`config.mk`:
```
export PLATFORM = asap7
export DESIGN_NAME = color_select_ctrl_flat
export DESIGN_NICKNAME = d
export VERILOG_FILES = /design/src/rtl/color_select_ctrl_if.sv /design/src/rtl/color_select_ctrl.sv /design/src/flat_wrapper.sv
export SDC_FILE = /design/constraint.sdc
export NUM_CORES = 1
export LEC_CHECK = 0
export BUFFER_PORTS_ARGS = -buffer_cell BUFx2_ASAP7_75t_R
export CORE_MARGIN = 1.5
export CORE_UTILIZATION = 41
export CORNER = BC
export CTS_CLUSTER_DIAMETER = 5
export DETAILED_ROUTE_END_ITERATION = 12
export GPL_ROUTABILITY_DRIVEN = 0
export GPL_TIMING_DRIVEN = 0
export PLACE_DENSITY = 0.62
export SYNTH_ARGS = -nofsm -noshare
export SYNTH_HDL_FRONTEND = slang
export SYNTH_SLANG_ARGS = --single-unit
```
`constraint.sdc`:
```
# times in ps, capacitances in fF
create_clock -name CLOCK -period 586 [get_ports CLOCK]
set_input_delay 117.2 -clock CLOCK [delete_from_list [all_inputs] [get_ports CLOCK]]
set_output_delay 117.2 -clock CLOCK [all_outputs]
set_load 3 [all_outputs]
```
`src/rtl/color_select_ctrl_if.sv`:
```
// Handshake, board read port and status bundle between the colour-select
// initiator (master) and its surroundings: buttons, game logic and display (slave).
interface color_select_ctrl_if #(
    parameter int unsigned MOVE_W = 6
);
    logic              STARTED_GAME;
    logic [4:0]        SIZE;
    logic [3:0]        COLOR_NUM;
    logic [MOVE_W-1:0] MAX_MOVES;
    logic              BTN_NEXT;
    logic              BTN_PREV;
    logic              BTN_SEL;
    logic              CHANGING_COLOR;
    logic [2:0]        COLOR_SELECTED;
    logic              COLOR_SEL_SIG;
    logic [4:0]        BOARD_ROW;
    logic [4:0]        BOARD_COL;
    logic [2:0]        BOARD_CELL;
    logic [2:0]        CURSOR;
    logic [MOVE_W-1:0] MOVES;
    logic              BUSY;
    logic              WIN;
    logic              LOSE;

    modport master (
        input  STARTED_GAME, SIZE, COLOR_NUM, MAX_MOVES,
        input  BTN_NEXT, BTN_PREV, BTN_SEL, CHANGING_COLOR, BOARD_CELL,
        output COLOR_SELECTED, COLOR_SEL_SIG, BOARD_ROW, BOARD_COL,
        output CURSOR, MOVES, BUSY, WIN, LOSE
    );

    modport slave (
        output STARTED_GAME, SIZE, COLOR_NUM, MAX_MOVES,
        output BTN_NEXT, BTN_PREV, BTN_SEL, CHANGING_COLOR, BOARD_CELL,
        input  COLOR_SELECTED, COLOR_SEL_SIG, BOARD_ROW, BOARD_COL,
        input  CURSOR, MOVES, BUSY, WIN, LOSE
    );
endinterface

```
`src/rtl/color_select_ctrl.sv`:
```
// Flood-fill colour-change initiator: cursor handling, request handshake with the
// game logic, move counting and a serial board scan that decides win or lose.
module color_select_ctrl #(
    parameter int unsigned MOVE_W   = 6,
    parameter int unsigned MAX_SIZE = 26
) (
    input  logic                CLOCK,
    input  logic                RESET_N,
    color_select_ctrl_if.master bus
);
    localparam int unsigned AW = $clog2(MAX_SIZE);
    localparam int unsigned CW = 3;
    localparam logic [MOVE_W-1:0] MOVES_SAT = '1;

    typedef enum logic [2:0] {
        S_IDLE,
        S_REQ,
        S_WAIT,
        S_SCAN,
        S_CHECK,
        S_WON,
        S_LOST
    } state_e;

    state_e            state_q, state_d;
    logic [CW-1:0]     cursor_q, cursor_d;
    logic [CW-1:0]     sel_q, sel_d;
    logic [CW-1:0]     ref_q, ref_d;
    logic              sig_q, sig_d;
    logic              uniform_q, uniform_d;
    logic              busy_q, busy_d;
    logic              win_q, win_d;
    logic              lose_q, lose_d;
    logic [MOVE_W-1:0] moves_q, moves_d;
    logic [AW-1:0]     row_q, row_d;
    logic [AW-1:0]     col_q, col_d;

    logic [3:0]        n_eff_c;
    logic [3:0]        inc_c;
    logic [CW-1:0]     cursor_next_c;
    logic [CW-1:0]     cursor_prev_c;
    logic [AW-1:0]     size_eff_c;
    logic [AW-1:0]     last_c;

    // Clamp the game configuration and precompute cursor neighbours.
    always_comb begin
        n_eff_c = bus.COLOR_NUM;
        if (bus.COLOR_NUM < 4'd2) begin
            n_eff_c = 4'd2;
        end else if (bus.COLOR_NUM > 4'd8) begin
            n_eff_c = 4'd8;
        end

        size_eff_c = AW'(bus.SIZE);
        if ((bus.SIZE < 5'd2) || (32'(bus.SIZE) > MAX_SIZE)) begin
            size_eff_c = AW'(MAX_SIZE);
        end
        last_c = size_eff_c - AW'(1);

        inc_c         = {1'b0, cursor_q} + 4'd1;
        cursor_next_c = (inc_c >= n_eff_c) ? CW'(0) : inc_c[CW-1:0];
        cursor_prev_c = (cursor_q == CW'(0)) ? CW'(n_eff_c - 4'd1) : cursor_q - CW'(1);
    end

    // Next-state and registered-output logic.
    always_comb begin
        state_d   = state_q;
        cursor_d  = cursor_q;
        sel_d     = sel_q;
        ref_d     = ref_q;
        sig_d     = sig_q;
        uniform_d = uniform_q;
        moves_d   = moves_q;
        row_d     = '0;
        col_d     = '0;

        if (bus.STARTED_GAME) begin
            state_d = S_IDLE;
            moves_d = '0;
            sig_d   = 1'b0;
            if ({1'b0, cursor_q} >= n_eff_c) begin
                cursor_d = '0;
            end
        end else begin
            unique case (state_q)
                S_IDLE: begin
                    if (bus.BTN_SEL) begin
                        if (cursor_q != bus.BOARD_CELL) begin
                            sel_d   = cursor_q;
                            sig_d   = 1'b1;
                            state_d = S_REQ;
                        end
                    end else if (bus.BTN_NEXT && !bus.BTN_PREV) begin
                        cursor_d = cursor_next_c;
                    end else if (bus.BTN_PREV && !bus.BTN_NEXT) begin
                        cursor_d = cursor_prev_c;
                    end
                end
                S_REQ: begin
                    if (bus.CHANGING_COLOR) begin
                        sig_d   = 1'b0;
                        moves_d = (moves_q == MOVES_SAT) ? moves_q : moves_q + MOVE_W'(1);
                        state_d = S_WAIT;
                    end
                end
                S_WAIT: begin
                    if (!bus.CHANGING_COLOR) begin
                        ref_d   = bus.BOARD_CELL;
                        state_d = S_SCAN;
                    end
                end
                S_SCAN: begin
                    if (bus.BOARD_CELL != ref_q) begin
                        uniform_d = 1'b0;
                        state_d   = S_CHECK;
                    end else if ((row_q == last_c) && (col_q == last_c)) begin
                        uniform_d = 1'b1;
                        state_d   = S_CHECK;
                    end else if (col_q == last_c) begin
                        row_d = row_q + AW'(1);
                    end else begin
                        row_d = row_q;
                        col_d = col_q + AW'(1);
                    end
                end
                S_CHECK: begin
                    if (uniform_q) begin
                        state_d = S_WON;
                    end else if ((bus.MAX_MOVES != '0) && (moves_q == bus.MAX_MOVES)) begin
                        state_d = S_LOST;
                    end else begin
                        state_d = S_IDLE;
                    end
                end
                S_WON, S_LOST: begin
                    state_d = state_q;
                end
                default: begin
                    state_d = S_IDLE;
                end
            endcase
        end

        // While idle the requested colour mirrors the cursor.
        if (state_d == S_IDLE) begin
            sel_d = cursor_d;
        end

        busy_d = !((state_d == S_IDLE) || (state_d == S_WON) || (state_d == S_LOST));
        win_d  = (state_d == S_WON);
        lose_d = (state_d == S_LOST);
    end

    always_ff @(posedge CLOCK or negedge RESET_N) begin
        if (!RESET_N) begin
            state_q   <= S_IDLE;
            cursor_q  <= '0;
            sel_q     <= '0;
            ref_q     <= '0;
            sig_q     <= 1'b0;
            uniform_q <= 1'b0;
            busy_q    <= 1'b0;
            win_q     <= 1'b0;
            lose_q    <= 1'b0;
            moves_q   <= '0;
            row_q     <= '0;
            col_q     <= '0;
        end else begin
            state_q   <= state_d;
            cursor_q  <= cursor_d;
            sel_q     <= sel_d;
            ref_q     <= ref_d;
            sig_q     <= sig_d;
            uniform_q <= uniform_d;
            busy_q    <= busy_d;
            win_q     <= win_d;
            lose_q    <= lose_d;
            moves_q   <= moves_d;
            row_q     <= row_d;
            col_q     <= col_d;
        end
    end

    assign bus.COLOR_SELECTED = sel_q;
    assign bus.COLOR_SEL_SIG  = sig_q;
    assign bus.BOARD_ROW      = 5'(row_q);
    assign bus.BOARD_COL      = 5'(col_q);
    assign bus.CURSOR         = cursor_q;
    assign bus.MOVES          = moves_q;
    assign bus.BUSY           = busy_q;
    assign bus.WIN            = win_q;
    assign bus.LOSE           = lose_q;
endmodule

```
`src/flat_wrapper.sv`:
```
// flat-port wrapper written by rule: the top's interface ports become plain ports
module color_select_ctrl_flat 
#(
    parameter int unsigned MOVE_W   = 6,
    parameter int unsigned MAX_SIZE = 26
)
  (CLOCK, RESET_N, bus_STARTED_GAME, bus_SIZE, bus_COLOR_NUM, bus_MAX_MOVES, bus_BTN_NEXT, bus_BTN_PREV, bus_BTN_SEL, bus_CHANGING_COLOR, bus_BOARD_CELL, bus_COLOR_SELECTED, bus_COLOR_SEL_SIG, bus_BOARD_ROW, bus_BOARD_COL, bus_CURSOR, bus_MOVES, bus_BUSY, bus_WIN, bus_LOSE);
  color_select_ctrl_if #(.MOVE_W(MOVE_W)) bus_i ();
  input  logic CLOCK;
  input  logic RESET_N;
  input wire logic [$bits(bus_i.STARTED_GAME)-1:0] bus_STARTED_GAME;
  input wire logic [$bits(bus_i.SIZE)-1:0] bus_SIZE;
  input wire logic [$bits(bus_i.COLOR_NUM)-1:0] bus_COLOR_NUM;
  input wire logic [$bits(bus_i.MAX_MOVES)-1:0] bus_MAX_MOVES;
  input wire logic [$bits(bus_i.BTN_NEXT)-1:0] bus_BTN_NEXT;
  input wire logic [$bits(bus_i.BTN_PREV)-1:0] bus_BTN_PREV;
  input wire logic [$bits(bus_i.BTN_SEL)-1:0] bus_BTN_SEL;
  input wire logic [$bits(bus_i.CHANGING_COLOR)-1:0] bus_CHANGING_COLOR;
  input wire logic [$bits(bus_i.BOARD_CELL)-1:0] bus_BOARD_CELL;
  output wire logic [$bits(bus_i.COLOR_SELECTED)-1:0] bus_COLOR_SELECTED;
  output wire logic [$bits(bus_i.COLOR_SEL_SIG)-1:0] bus_COLOR_SEL_SIG;
  output wire logic [$bits(bus_i.BOARD_ROW)-1:0] bus_BOARD_ROW;
  output wire logic [$bits(bus_i.BOARD_COL)-1:0] bus_BOARD_COL;
  output wire logic [$bits(bus_i.CURSOR)-1:0] bus_CURSOR;
  output wire logic [$bits(bus_i.MOVES)-1:0] bus_MOVES;
  output wire logic [$bits(bus_i.BUSY)-1:0] bus_BUSY;
  output wire logic [$bits(bus_i.WIN)-1:0] bus_WIN;
  output wire logic [$bits(bus_i.LOSE)-1:0] bus_LOSE;
  assign bus_i.STARTED_GAME = bus_STARTED_GAME;
  assign bus_i.SIZE = bus_SIZE;
  assign bus_i.COLOR_NUM = bus_COLOR_NUM;
  assign bus_i.MAX_MOVES = bus_MAX_MOVES;
  assign bus_i.BTN_NEXT = bus_BTN_NEXT;
  assign bus_i.BTN_PREV = bus_BTN_PREV;
  assign bus_i.BTN_SEL = bus_BTN_SEL;
  assign bus_i.CHANGING_COLOR = bus_CHANGING_COLOR;
  assign bus_i.BOARD_CELL = bus_BOARD_CELL;
  assign bus_COLOR_SELECTED = bus_i.COLOR_SELECTED;
  assign bus_COLOR_SEL_SIG = bus_i.COLOR_SEL_SIG;
  assign bus_BOARD_ROW = bus_i.BOARD_ROW;
  assign bus_BOARD_COL = bus_i.BOARD_COL;
  assign bus_CURSOR = bus_i.CURSOR;
  assign bus_MOVES = bus_i.MOVES;
  assign bus_BUSY = bus_i.BUSY;
  assign bus_WIN = bus_i.WIN;
  assign bus_LOSE = bus_i.LOSE;
  color_select_ctrl #(.MOVE_W(MOVE_W), .MAX_SIZE(MAX_SIZE)) u_core (.CLOCK(CLOCK), .RESET_N(RESET_N), .bus(bus_i));
endmodule
```
# Word-level counts from Yosys, hierarchy flattened
# Index checks and enable logic that the tools add are counted.
# op_classes
addsub	7
n_lt_le_gt_ge	6
n_eq_ne	20
muxes	47
n_bitwise	2
n_reduce_logical	27
# op_table
cell	count
$mux 3	22
$mux 5	11
$mux 6	4
$pmux 3 s6	1
$eq 3x3->1 const B	5
$reduce_bool 2->1	6
$add 5x1->5 const B	2
$eq 5x5->1	2
$logic_not 3->1	3
$reduce_and 3->1	3
$mux 4	2
$reduce_and 4->1	2
$add 6x1->6 const B	1
$eq 3x2->1 const B	2
$eq 6x6->1	1
$eq 6x6->1 const B	1
$mux 1	6
$ne 3x3->1	2
$ne 3x3->1 const B	2
$reduce_bool 6->1	1
$sub 3x1->3 const B	2
$gt 5x5->1 const B	1
$lt 5x2->1 const B	1
$ne 5x2->1 const B	1
17 further kinds	25
# word_totals
ff_bits	33
input_bits	25
out_inout_bits	26

# Logic depth before layout (Yosys ltp)
# Gate-level depths: netlist of run 1.
# logic_depth
ltp_word	14
depth_mapped	10

# Worst setup path after synthesis of run 1
# No wires, ideal clock.
# synth_path
path_type	in2reg
from	in bus_SIZE[2]
to	reg u_core.row_q[1] (netlist: u_core.bus.BOARD_ROW[1])
t_arrival_ps	305.3
required_time_ps	570.4
path_slack_ps	265.1
stages	10
cell_sequence	BUFx4f OR3x1 OR3x1 OA21x2 XNOR2x1 AND5x2 AO21x1 BUFx6f OR4x2 AOI22x1
# synth_via
elab_chain_cells	10
elab_cells_between_ends	13
classes_between	1 x add/sub; 2 x order compare; 3 x eq/ne; 5 x mux; 2 x reduce/logical
# synth_rtl
item	line	text
from (decl)	flat_wrapper.sv:12	input wire logic [$bits(bus_i.SIZE)-1:0] bus_SIZE;
$lt 5x2->1 / $gt 5x5->1 (equally long branches)	color_select_ctrl.sv:55	if ((bus.SIZE < 5'd2) || (32'(bus.SIZE) > MAX_SIZE)) begin
$logic_or 1x1->1	color_select_ctrl.sv:55	
$mux 5 *	color_select_ctrl.sv:55	
$sub 5x1->5 *	color_select_ctrl.sv:58	last_c = size_eff_c - AW'(1);
$eq 5x5->1 (on tied branches)	color_select_ctrl.sv:116, color_select_ctrl.sv:119	
$logic_and 1x1->1	color_select_ctrl.sv:116	end else if ((row_q == last_c) && (col_q == last_c)) begin
$mux 5	color_select_ctrl.sv:116	
$mux 5	color_select_ctrl.sv:113	if (bus.BOARD_CELL != ref_q) begin
$mux 5	color_select_ctrl.sv:85	unique case (state_q)
$mux 5	color_select_ctrl.sv:77	if (bus.STARTED_GAME) begin
to (signal assigned)	color_select_ctrl.sv:179	row_q <= row_d;
to (decl)	color_select_ctrl.sv:35	logic [AW-1:0] row_q, row_d;
# Every way passes the cells marked *; elsewhere a longest branch is shown, timed or not.
# A chain may end at the register's enable or synchronous reset.

# Worst setup path after layout of run 1
# layout_path
from	in bus_SIZE[3]
to	reg u_core.row_q[1] (netlist: u_core.bus.BOARD_ROW[1])
# Same word-level chain as after synthesis.

==> results of run 1 <==
-- logic make-up after synthesis --
logic type / count (synthesis) / synth area share, %
simple gates: 107 / 26.0
compound gates: 70 / 21.7
buf+inv: 61 / 8.46
flops: 33 / 32.1
xor+xnor: 28 / 11.6
other cells: 1 / 0.112
-- power by group through the flow --
stage / logic, W / clock network [W] / registers, W
floorplan: 0.000138 / 0 / 0.0000951
global placement: 0.000164 / 0 / 0.0000972
detailed placement: 0.000165 / 0 / 0.0000972
CTS: 0.000165 / 0.0000679 / 0.0000953
global route: 0.000173 / 0.0000702 / 0.0000963
finish: 0.000164 / 0.0000669 / 0.0000951
-- metal layers --
| layer | vias up | global-route usage, % |
|---|---|---|
| M7 | - | 0 |
| M2 | 1608 | 13.6 |
| M6 | 0 | 0 |
| M3 | 112 | 10.9 |
| M5 | 0 | 1.79 |
| M1 | 1153 | - |
| M4 | 36 | 1.64 |
-- state kept, by name, indices dropped and copies added (netlist names) --
| register | count |
|---|---|
| u_core.ref_q | 3 |
| u_core.bus.BOARD_COL | 5 |
| u_core.bus.MOVES | 6 |
| u_core.uniform_q | 1 |
| u_core.bus.WIN | 1 |
| u_core.bus.BUSY | 1 |
| u_core.bus.LOSE | 1 |
| u_core.bus.COLOR_SEL_SIG | 1 |
| u_core.state_q | 3 |
| u_core.bus.BOARD_ROW | 5 |
| u_core.bus.COLOR_SELECTED | 3 |
| u_core.bus.CURSOR | 3 |
-- Yosys cell counts (all sizes together) --
cell type and instances:
OR5 3, OA211 6, NAND2 15, AO22 1, OR2 7, NOR2 15, NAND3 1, AOI211 6
XOR2 9, INV 50, OAI22 1, OA22 1, AO32 1, AND4 5, AND2 13, DFFASRHQN 33
TIEHI 1, AO211 1, OAI21 5, AOI221 1, AOI22 3, XNOR2 19, AND3 16, OR3 19
OR4 10, AO221 1, OA31 2, AOI21 10, BUF 11, AND5 3, OA21 15, AO21 16
-- critical path, delay by kind of cell --
| kind | cells | cell delay [ps] |
|---|---|---|
| buf+inv | 2 | 32 |
| xor+xnor | 1 | 29 |
| compound gates | 3 | 48 |
| simple gates | 4 | 93 |
-- per-stage QoR --
stage,power (W),cell area [µm²],setup slack (ps),cells,util [%]
floorplan,0.000233,40.3,265,332,-
global placement,0.000261,45.7,249,448,49.8
CTS,0.000328,46.7,290,456,50.8
finish,0.000326,46.7,288,456,50.8
global route,0.000340,46.7,284,456,50.8
detailed placement,0.000262,45.7,249,448,49.8
-- area by class of cell --
class                   count  area, µm²  area share (%)
clock inverters             1     0.0875           0.188
plain buffers              11       1.08            2.31
clock buffers               7      0.831            1.78
flip-flops and latches     33       12.5            26.8
repair buffers             46       3.35            7.19
inverters                  50       2.22            4.75
tie cells                  33       1.44            3.09
multi-input cells         205       23.1            49.5
well taps                  70       2.04            4.38
-- how the worst max path moves through the flow --
stage | start | endpoint | slack [ps] | cells past startpoint
2_1_floorplan | bus_SIZE[2] | u_core.bus.BOARD_ROW[1] | 265 | 10
3_3_place_gp | bus_SIZE[4] | u_core.bus.BOARD_ROW[1] | 249 | 10
3_5_place_dp | bus_SIZE[4] | u_core.bus.BOARD_ROW[1] | 249 | 10
4_1_cts | bus_SIZE[4] | u_core.bus.BOARD_ROW[1] | 290 | 10
5_1_grt | bus_SIZE[3] | u_core.bus.BOARD_ROW[1] | 284 | 10
6_report | bus_SIZE[3] | u_core.bus.BOARD_ROW[1] | 288 | 10
==> run_results.csv, run 1 <==
group,metric,value,unit
status,status,"complete, no violations",
synthesis,synth_cell_types,43,
route,drt-wirelength-per-cell,1.66,µm
worst_hold_path,hold_path_startpoint,"u_core.bus.BOARD_ROW[4]",
route,drc,0,
cts,cts.htree.levels,2,
power,p_leak,24.9,nW
setup_path,cpPeakStageDelay,32,ps
route,routed.top_layer,"M5",
synthesis,seq_area_frac_synth,32.1,%
timing,worst_pin_slew,111,ps
setup_path,reg2regPathDepth,7,
cts,holdBufCountCts,0,
setup_path,crit_chain,"BUFx2 > NAND2x1 > AND3x1 > OAI22x1 > XNOR2x2 > AND5x2 > AO21x1 > BUFx6f > OR4x2 > AOI22x1",
setup_path,r2r_start,"u_core.state_q[0]",
setup_path,path_max_fanout,8,
route,drt_iter0_markers,102,
setup_path,cp_slowest_cell,"OR4x2",
setup_path,rr_endpoint,"u_core.bus.COLOR_SELECTED[1]",
timing,setup-tns-final,0,ps
power,p_sw_share,40.0,%
cts,cts_tree,"done",
route,dr_wl_m4,54,µm
power,power_frac_clock,20.5,%
power,p_seq_share,29.2,%
power,power.net_switching,0.000130,W
timing,final_hold_viol_count,0,
worst_hold_path,worstHoldEndpoint,"u_core.bus.BOARD_ROW[4]",
synthesis,avgSynthCellArea,0.130,µm²
timing,period_needed,298,ps
cells_and_area,final_common_cell,"BUFx2",
setup_path,reg2reg_slack,347,ps
setup_path,critical_path_arrival,322,ps
power,ir_worst_vdd,1.60,mV
global_route,overflow,0,
setup_path,required,611,ps
cells_and_area,drive_gt1_share,36.8,%
cts,clk-insertion-delay-late,39,ps
cells_and_area,diodes,0,
global_route,gr-usage-all-layers,5.72,%
cells_and_area,fin_nets,410,
power,power_frac_comb,50.4,%
floorplan,coreArea,91.9,µm²
timing,slew_headroom,65.5,%
route,wl,759,µm
timing,finalCritPeriodShare,50.8,%
cells_and_area,syn_to_final_growth,19.8,%
placement,io_buffers,46,
synthesis,ys_ff_latch,33,
synthesis,synth.top_cell.area_share,32.1,%
worst_hold_path,min_path_type,"reg -> reg",
flow_run,maxCapViolCount,0,
timing,rsz0062_at_grt,"no",
floorplan,dieArea,162,µm²
floorplan,start_util,42.4,%
cells_and_area,fill_cells,558,
global_route,grt_max_degree,34,
worst_hold_path,whs_path_depth,1,
setup_path,critPathKind,"in -> reg",
route,dr.pass1.iters,2,
power,power_density,7000,nW/µm²
cts,root_buffer,"BUFx2",
floorplan,rows,35,
cts,cts_setup_buffers,0,
route,vias,2909,
timing,finalMaxSlewViolations,0,
synthesis,synth_area,38.9,µm²
timing,final-setup-viol-count,0,
cts,clockBufferDepth,2,
placement,dp_hpwl,615,µm
floorplan,chipWidth,12.7,µm
route,final_antenna_net_count,0,
cts,cts_buffers,5,
synthesis,synth.area.top_cells,"DFFASRHQNx1, XNOR2x2, INVx1",
route,via_per_inst,6.38,
cts,cts.sinks,33,
synthesis,synth_area_leader_cell,"DFFASRHQNx1",
global_route,grt_pass1_vias,2620,
route,m2_length,310,µm
floorplan,die_h,12.7,µm
cts,clkSlewWorstSetupHoldPaths,25,ps
cts,post_cts_resized,0,
timing,skew,3.85,ps
setup_path,end_kind,"flip-flop",
timing,fmax,3360,MHz
global_route,grt_first_pass_wirelength,1250,µm
route,wl_m3,364,µm
synthesis,syn_inst,300,
timing,fin_hold_ws,38.3,ps
cells_and_area,final_cell_mix,"BUFx2, INVx1, DFFASRHQNx1, TIEHIx1, OR3x1",
setup_path,crit_path_start_kind,"input pin",
power,internal_power,0.000196,W
synthesis,synth_warnings,1,
floorplan,ios,51,
(Power assumes the default switching activity.)
==> run 2, diff against run 1 <==
- ABC_AREA: default -> 1
- PLACE_DENSITY: 0.62 -> 0.61
- clock period: 586 -> 310 ps (I/O delays scaled with it)
==> run_results.csv, run 2 <==
group,metric,value,unit
synthesis,synth.top_cell.area_share,30.1,%
cells_and_area,final_common_cell,"INVx1",
floorplan,dieArea,171,µm²
cells_and_area,fill_cells,592,
power,p_leak,26.6,nW
cts,cts.htree.levels,2,
synthesis,synth_area_leader_cell,"DFFASRHQNx1",
setup_path,reg2regPathDepth,12,
cells_and_area,fin_nets,457,
synthesis,synth_area,41.5,µm²
floorplan,die_h,13.1,µm
floorplan,ios,51,
cells_and_area,seq_area,12.5,µm²
setup_path,reg2reg_slack,64,ps
timing,final_hold_viol_count,0,
route,final_antenna_net_count,0,
timing,finalCritPeriodShare,88.3,%
synthesis,ys_async_sr_fraction,100,%
synthesis,avgSynthCellArea,0.120,µm²
cts,holdBufCountCts,0,
setup_path,cp_slowest_cell,"AOI21x1",
timing,setup-tns-final,0,ps
setup_path,path_delay_family,"compound AO/OA/AOI/OAI gates",
global_route,gr-usage-all-layers,5.97,%
global_route,gr-usage-m3,12.3,%
timing,slew_headroom,63.9,%
cells_and_area,largest_register_ffs,6,
route,vias,3006,
setup_path,end_kind,"flip-flop",
route,dr.pass1.iters,4,
synthesis,ys_ff_latch,33,
timing,rsz0062_at_grt,"no",
cts,root_buffer,"BUFx2",
route,wl,797,µm
route,via_per_inst,5.95,
cts,cts.sinks,33,
synthesis,synthMostInstantiatedCell,"INVx1",
synthesis,synthFlopType,"DFFASRHQNx1",
setup_path,crit_path_start_kind,"input pin",
timing,finalMaxSlewViolations,0,
setup_path,path_max_fanout,4,
setup_path,rr_endpoint,"u_core.bus.COLOR_SELECTED[2]",
timing,final-setup-viol-count,0,
global_route,top_usage_layer,"M2",
cts,cts_tree,"done",
setup_path,crit_chain,"BUFx2 > INVx1 > NAND2x1 > OAI21x1 > AOI21x1 > AOI21x1 > NAND2x1 > AOI21x1 > NAND3x1 > OAI21x1 > AOI21x1 > OAI21x1 > OAI21x1 > NOR2x1 > NOR2x1",
timing,fin_hold_ws,37.7,ps
cts,cts_buffers,5,
synthesis,seq_area_frac_synth,30.1,%
cts,clockBufferDepth,2,
global_route,overflow,0,
power,ir_worst_vdd,2.94,mV
placement,io_buffers,48,
synthesis,syn_inst,345,
global_route,grt_max_degree,34,
setup_path,cpPeakStageDelay,23,ps
placement,dp_hpwl,667,µm
synthesis,synth_cell_types,37,
floorplan,start_util,42.5,%
cts,clkSlewWorstSetupHoldPaths,24,ps
route,drt_iter0_markers,9,
global_route,gr-usage-m2,12.9,%
global_route,grt_first_pass_wirelength,1340,µm
timing,period_needed,274,ps
setup_path,required,335,ps
setup_path,critPathKind,"in -> reg",
synthesis,synth_common_cells,"INVx1, DFFASRHQNx1, NAND2x1",
floorplan,coreArea,97.6,µm²
cts,cts_setup_buffers,0,
route,drc,0,
status,status,"complete, no violations",
timing,worst_pin_slew,115,ps
flow_run,maxCapViolCount,0,
synthesis,synth_warnings,1,
cells_and_area,final_cell_mix,"INVx1, BUFx2, NAND2x1, DFFASRHQNx1, TIEHIx1",
setup_path,critical_path_arrival,299,ps
cells_and_area,diodes,0,
cts,clk-insertion-delay-late,39,ps
power,power_density,11400,nW/µm²
synthesis,synth.area.top_cells,"DFFASRHQNx1, INVx1, NAND2x1",
timing,fmax,3650,MHz
route,drt-wirelength-per-cell,1.58,µm
cts,post_cts_resized,0,
worst_hold_path,min_path_type,"in -> async",
global_route,grt_pass1_vias,3041,
setup_path,crit_buf_inv,2,
cells_and_area,syn_to_final_growth,18.6,%
cells_and_area,drive_gt1_share,30.0,%
global_route,use_m4,1.40,%
setup_path,r2r_start,"u_core.bus.CURSOR[0]",
floorplan,rows,36,
cells_and_area,multi_input_area,24.8,µm²
floorplan,chipWidth,13.1,µm
timing,skew,4.02,ps
==> run 2: layer usage <==
| layer | vias to the layer above | wire (µm) |
|---|---|---|
| M1 | 1229 | - |
| M2 | 1633 | 319 |
| M3 | 108 | 390 |
| M4 | 36 | 45 |
| M5 | 0 | 41 |
| M6 | 0 | 0 |
| M7 | - | 0 |
==> run 2: worst max path at each step <==
stage	from	end	slack, ps	cells after the start
final	bus_SIZE[2]	u_core.bus.COLOR_SELECTED[1]	36	15
after global routing	bus_SIZE[2]	u_core.bus.COLOR_SELECTED[2]	23	15
after CTS	bus_SIZE[2]	u_core.bus.COLOR_SELECTED[1]	37	15
after detailed placement	bus_SIZE[2]	u_core.bus.COLOR_SELECTED[1]	-4	15
after floorplan	bus_SIZE[3]	u_core.bus.COLOR_SELECTED[0]	29	13
after global placement	bus_SIZE[1]	u_core.bus.COLOR_SELECTED[2]	-2	14
==> run 2: power by group <==
part | switching (W) | internal (W)
combinational | 0.000168 | 0.000134
clock | 0.0000596 | 0.0000401
sequential | 0.0000163 | 0.000145
==> run 2: cell families after synthesis <==
logic type / share of synthesized area [%]
xor+xnor: 8.64
simple gates: 29.0
other cells: 0.105
flops: 30.1
buf+inv: 9.94
compound gates: 22.1
==> run 2: cell type report <==
type / count / share of cell area [%]
plain buffers: 6 / 1.24
clock buffers: 6 / 1.10
clock inverters: 2 / 0.326
inverters: 75 / 7.14
multi-input cells: 230 / 50.4
flip-flops and latches: 33 / 25.4
well taps: 72 / 4.27
tie cells: 33 / 2.93
repair buffers: 48 / 7.11
==> run 2: per-stage QoR <==
step	instances	total power, W	utilization, %	cell area, µm²	worst slack, ps
after global routing	505	0.000586	50.4	49.2	23.3
after detailed placement	497	0.000469	49.7	48.5	-4.19
after floorplan	377	0.000417	-	42.9	28.7
after CTS	505	0.000568	50.4	49.2	37.0
final	505	0.000563	50.4	49.2	36.1
after global placement	497	0.000468	49.7	48.5	-1.99
==> run 3, diff against run 2 <==
- BUFFER_PORTS_ARGS: -buffer_cell BUFx2_ASAP7_75t_R -> -buffer_cell BUFx3_ASAP7_75t_R
==> run_results.csv, run 3 (synthesis gave the netlist of run 2 again) <==
group,metric,value,unit
floorplan,die_h,13.1,µm
cts,cts_tree,"done",
setup_path,reg2regPathDepth,12,
route,via_per_inst,5.89,
cts,cts_buffers,5,
setup_path,path_max_fanout,4,
setup_path,reg2reg_slack,62,ps
floorplan,chipWidth,13.1,µm
cells_and_area,fin_area,50.1,µm²
timing,final_hold_viol_count,0,
timing,worst_slack,39.1,ps
power,p_sw_share,40.4,%
cells_and_area,fin_util,51.3,%
timing,finalMaxSlewViolations,0,
route,drc,0,
placement,dp_hpwl,670,µm
cells_and_area,syn_to_final_growth,20.7,%
timing,fmax,3690,MHz
global_route,grt_first_pass_wirelength,1340,µm
floorplan,rows,36,
setup_path,required,335,ps
cts,clk-insertion-delay-late,38,ps
timing,period_needed,271,ps
global_route,grt_pass1_vias,2942,
cts,holdBufCountCts,0,
route,drt_iter0_markers,35,
power,power_frac_comb,52.1,%
cells_and_area,final_common_cell,"INVx1",
cts,post_cts_resized,0,
floorplan,coreArea,97.6,µm²
global_route,grt_max_degree,34,
timing,worst_pin_slew,77.8,ps
timing,finalCritPeriodShare,87.4,%
timing,skew,3.58,ps
setup_path,end_kind,"flip-flop",
cts,cts.htree.levels,2,
cts,clockBufferDepth,2,
cells_and_area,largest_register_ffs,6,
route,dr_wl_m4,49,µm
power,power_frac_clock,20.8,%
cells_and_area,fin_nets,457,
setup_path,critPathKind,"in -> reg",
floorplan,start_util,42.5,%
global_route,overflow,0,
cells_and_area,drive_gt1_share,30.0,%
route,wl,802,µm
power,power.net_switching,0.000241,W
power,p_seq_share,27.0,%
power,ir_worst_vdd,3.35,mV
placement,dp_cells,497,
global_route,gr-usage-all-layers,6.01,%
timing,rsz0062_at_grt,"no",
route,dr.pass1.iters,4,
route,m2_length,325,µm
flow_run,maxCapViolCount,0,
power,p_leak,28.1,nW
timing,final-setup-viol-count,0,
cells_and_area,final_cell_mix,"INVx1, BUFx3, NAND2x1, DFFASRHQNx1, TIEHIx1",
power,internal_power,0.000356,W
placement,dpl_cell_area,49.2,µm²
floorplan,dieArea,171,µm²
placement,io_buffers,48,
route,vias,2974,
setup_path,critical_path_arrival,296,ps
floorplan,ios,51,
setup_path,crit_path_start_kind,"input pin",
cts,root_buffer,"BUFx2",
route,final_antenna_net_count,0,
cells_and_area,layoutNonFillerInstCount,505,
cells_and_area,diodes,0,
cts,cts_setup_buffers,0,
route,drt-wirelength-per-cell,1.59,µm
status,status,"complete, no violations",
power,total_power,0.000596,W
worst_hold_path,min_path_type,"in -> async",
power,power_density,11900,nW/µm²
setup_path,rr_endpoint,"u_core.bus.COLOR_SELECTED[2]",
setup_path,r2r_start,"u_core.bus.CURSOR[0]",
cts,clkSlewWorstSetupHoldPaths,21,ps
route,wl_m3,389,µm
timing,slew_headroom,75.7,%
placement,place_ws,-0.300,ps
cts,cts.sinks,33,
-- run 3: power groups by stage --
stage | Combinational [W] | Sequential, W | Clock [W]
floorplan | 0.000254 | 0.000163 | 0
finish | 0.000311 | 0.000161 | 0.000124
global placement | 0.000311 | 0.000165 | 0
CTS | 0.000313 | 0.000161 | 0.000127
detailed placement | 0.000312 | 0.000165 | 0
global route | 0.000327 | 0.000163 | 0.000131
-- run 3: critical path, cell delays in order --
cell and delay (ps):
BUFx3 12, INVx1 15, NAND2x1 16, OAI21x1 13, AOI21x1 20, AOI21x1 17, NAND2x1 18, AOI21x1 13
NAND3x1 21, OAI21x1 13, AOI21x1 22, OAI21x1 13, OAI21x1 18, NOR2x1 12, NOR2x1 8
-- run 3: area by class of cell --
cell class / count / area, µm²
fill: 588 / 47.5
multi-input combinational: 230 / 24.8
sequential: 33 / 12.5
timing repair buffer: 48 / 4.20
inverter: 75 / 3.51
tap: 72 / 2.10
tie: 33 / 1.44
clock buffer: 8 / 0.904
buffer: 6 / 0.612
-- run 3: layer usage --
layer  up-vias  part of all wire, %  GRT usage, %
M7           -                    0             0
M6           0                    0             0
M5           0                  4.6          2.19
M4          39                  6.1          1.35
M3         115                   49          12.3
M2        1591                   41          13.4
M1        1229                    -             -
-- run 3: worst max-delay path by stage --
stage / start / endpoint / depth (start not counted)
after floorplan: bus_SIZE[3] / u_core.bus.COLOR_SELECTED[0] / 13
after global placement: bus_SIZE[2] / u_core.bus.COLOR_SELECTED[2] / 15
after detailed placement: bus_SIZE[2] / u_core.bus.COLOR_SELECTED[1] / 15
after CTS: bus_SIZE[2] / u_core.bus.COLOR_SELECTED[1] / 15
after global routing: bus_SIZE[2] / u_core.bus.COLOR_SELECTED[1] / 15
final: bus_SIZE[2] / u_core.bus.COLOR_SELECTED[2] / 15
-- run 3: stage by stage --
step                hold slack [ps]  TNS, ps
finish                         30.1        0
global route                   29.0        0
CTS                            29.0        0
detailed placement             47.3   -0.317
global placement               46.0        0
floorplan                      43.1        0
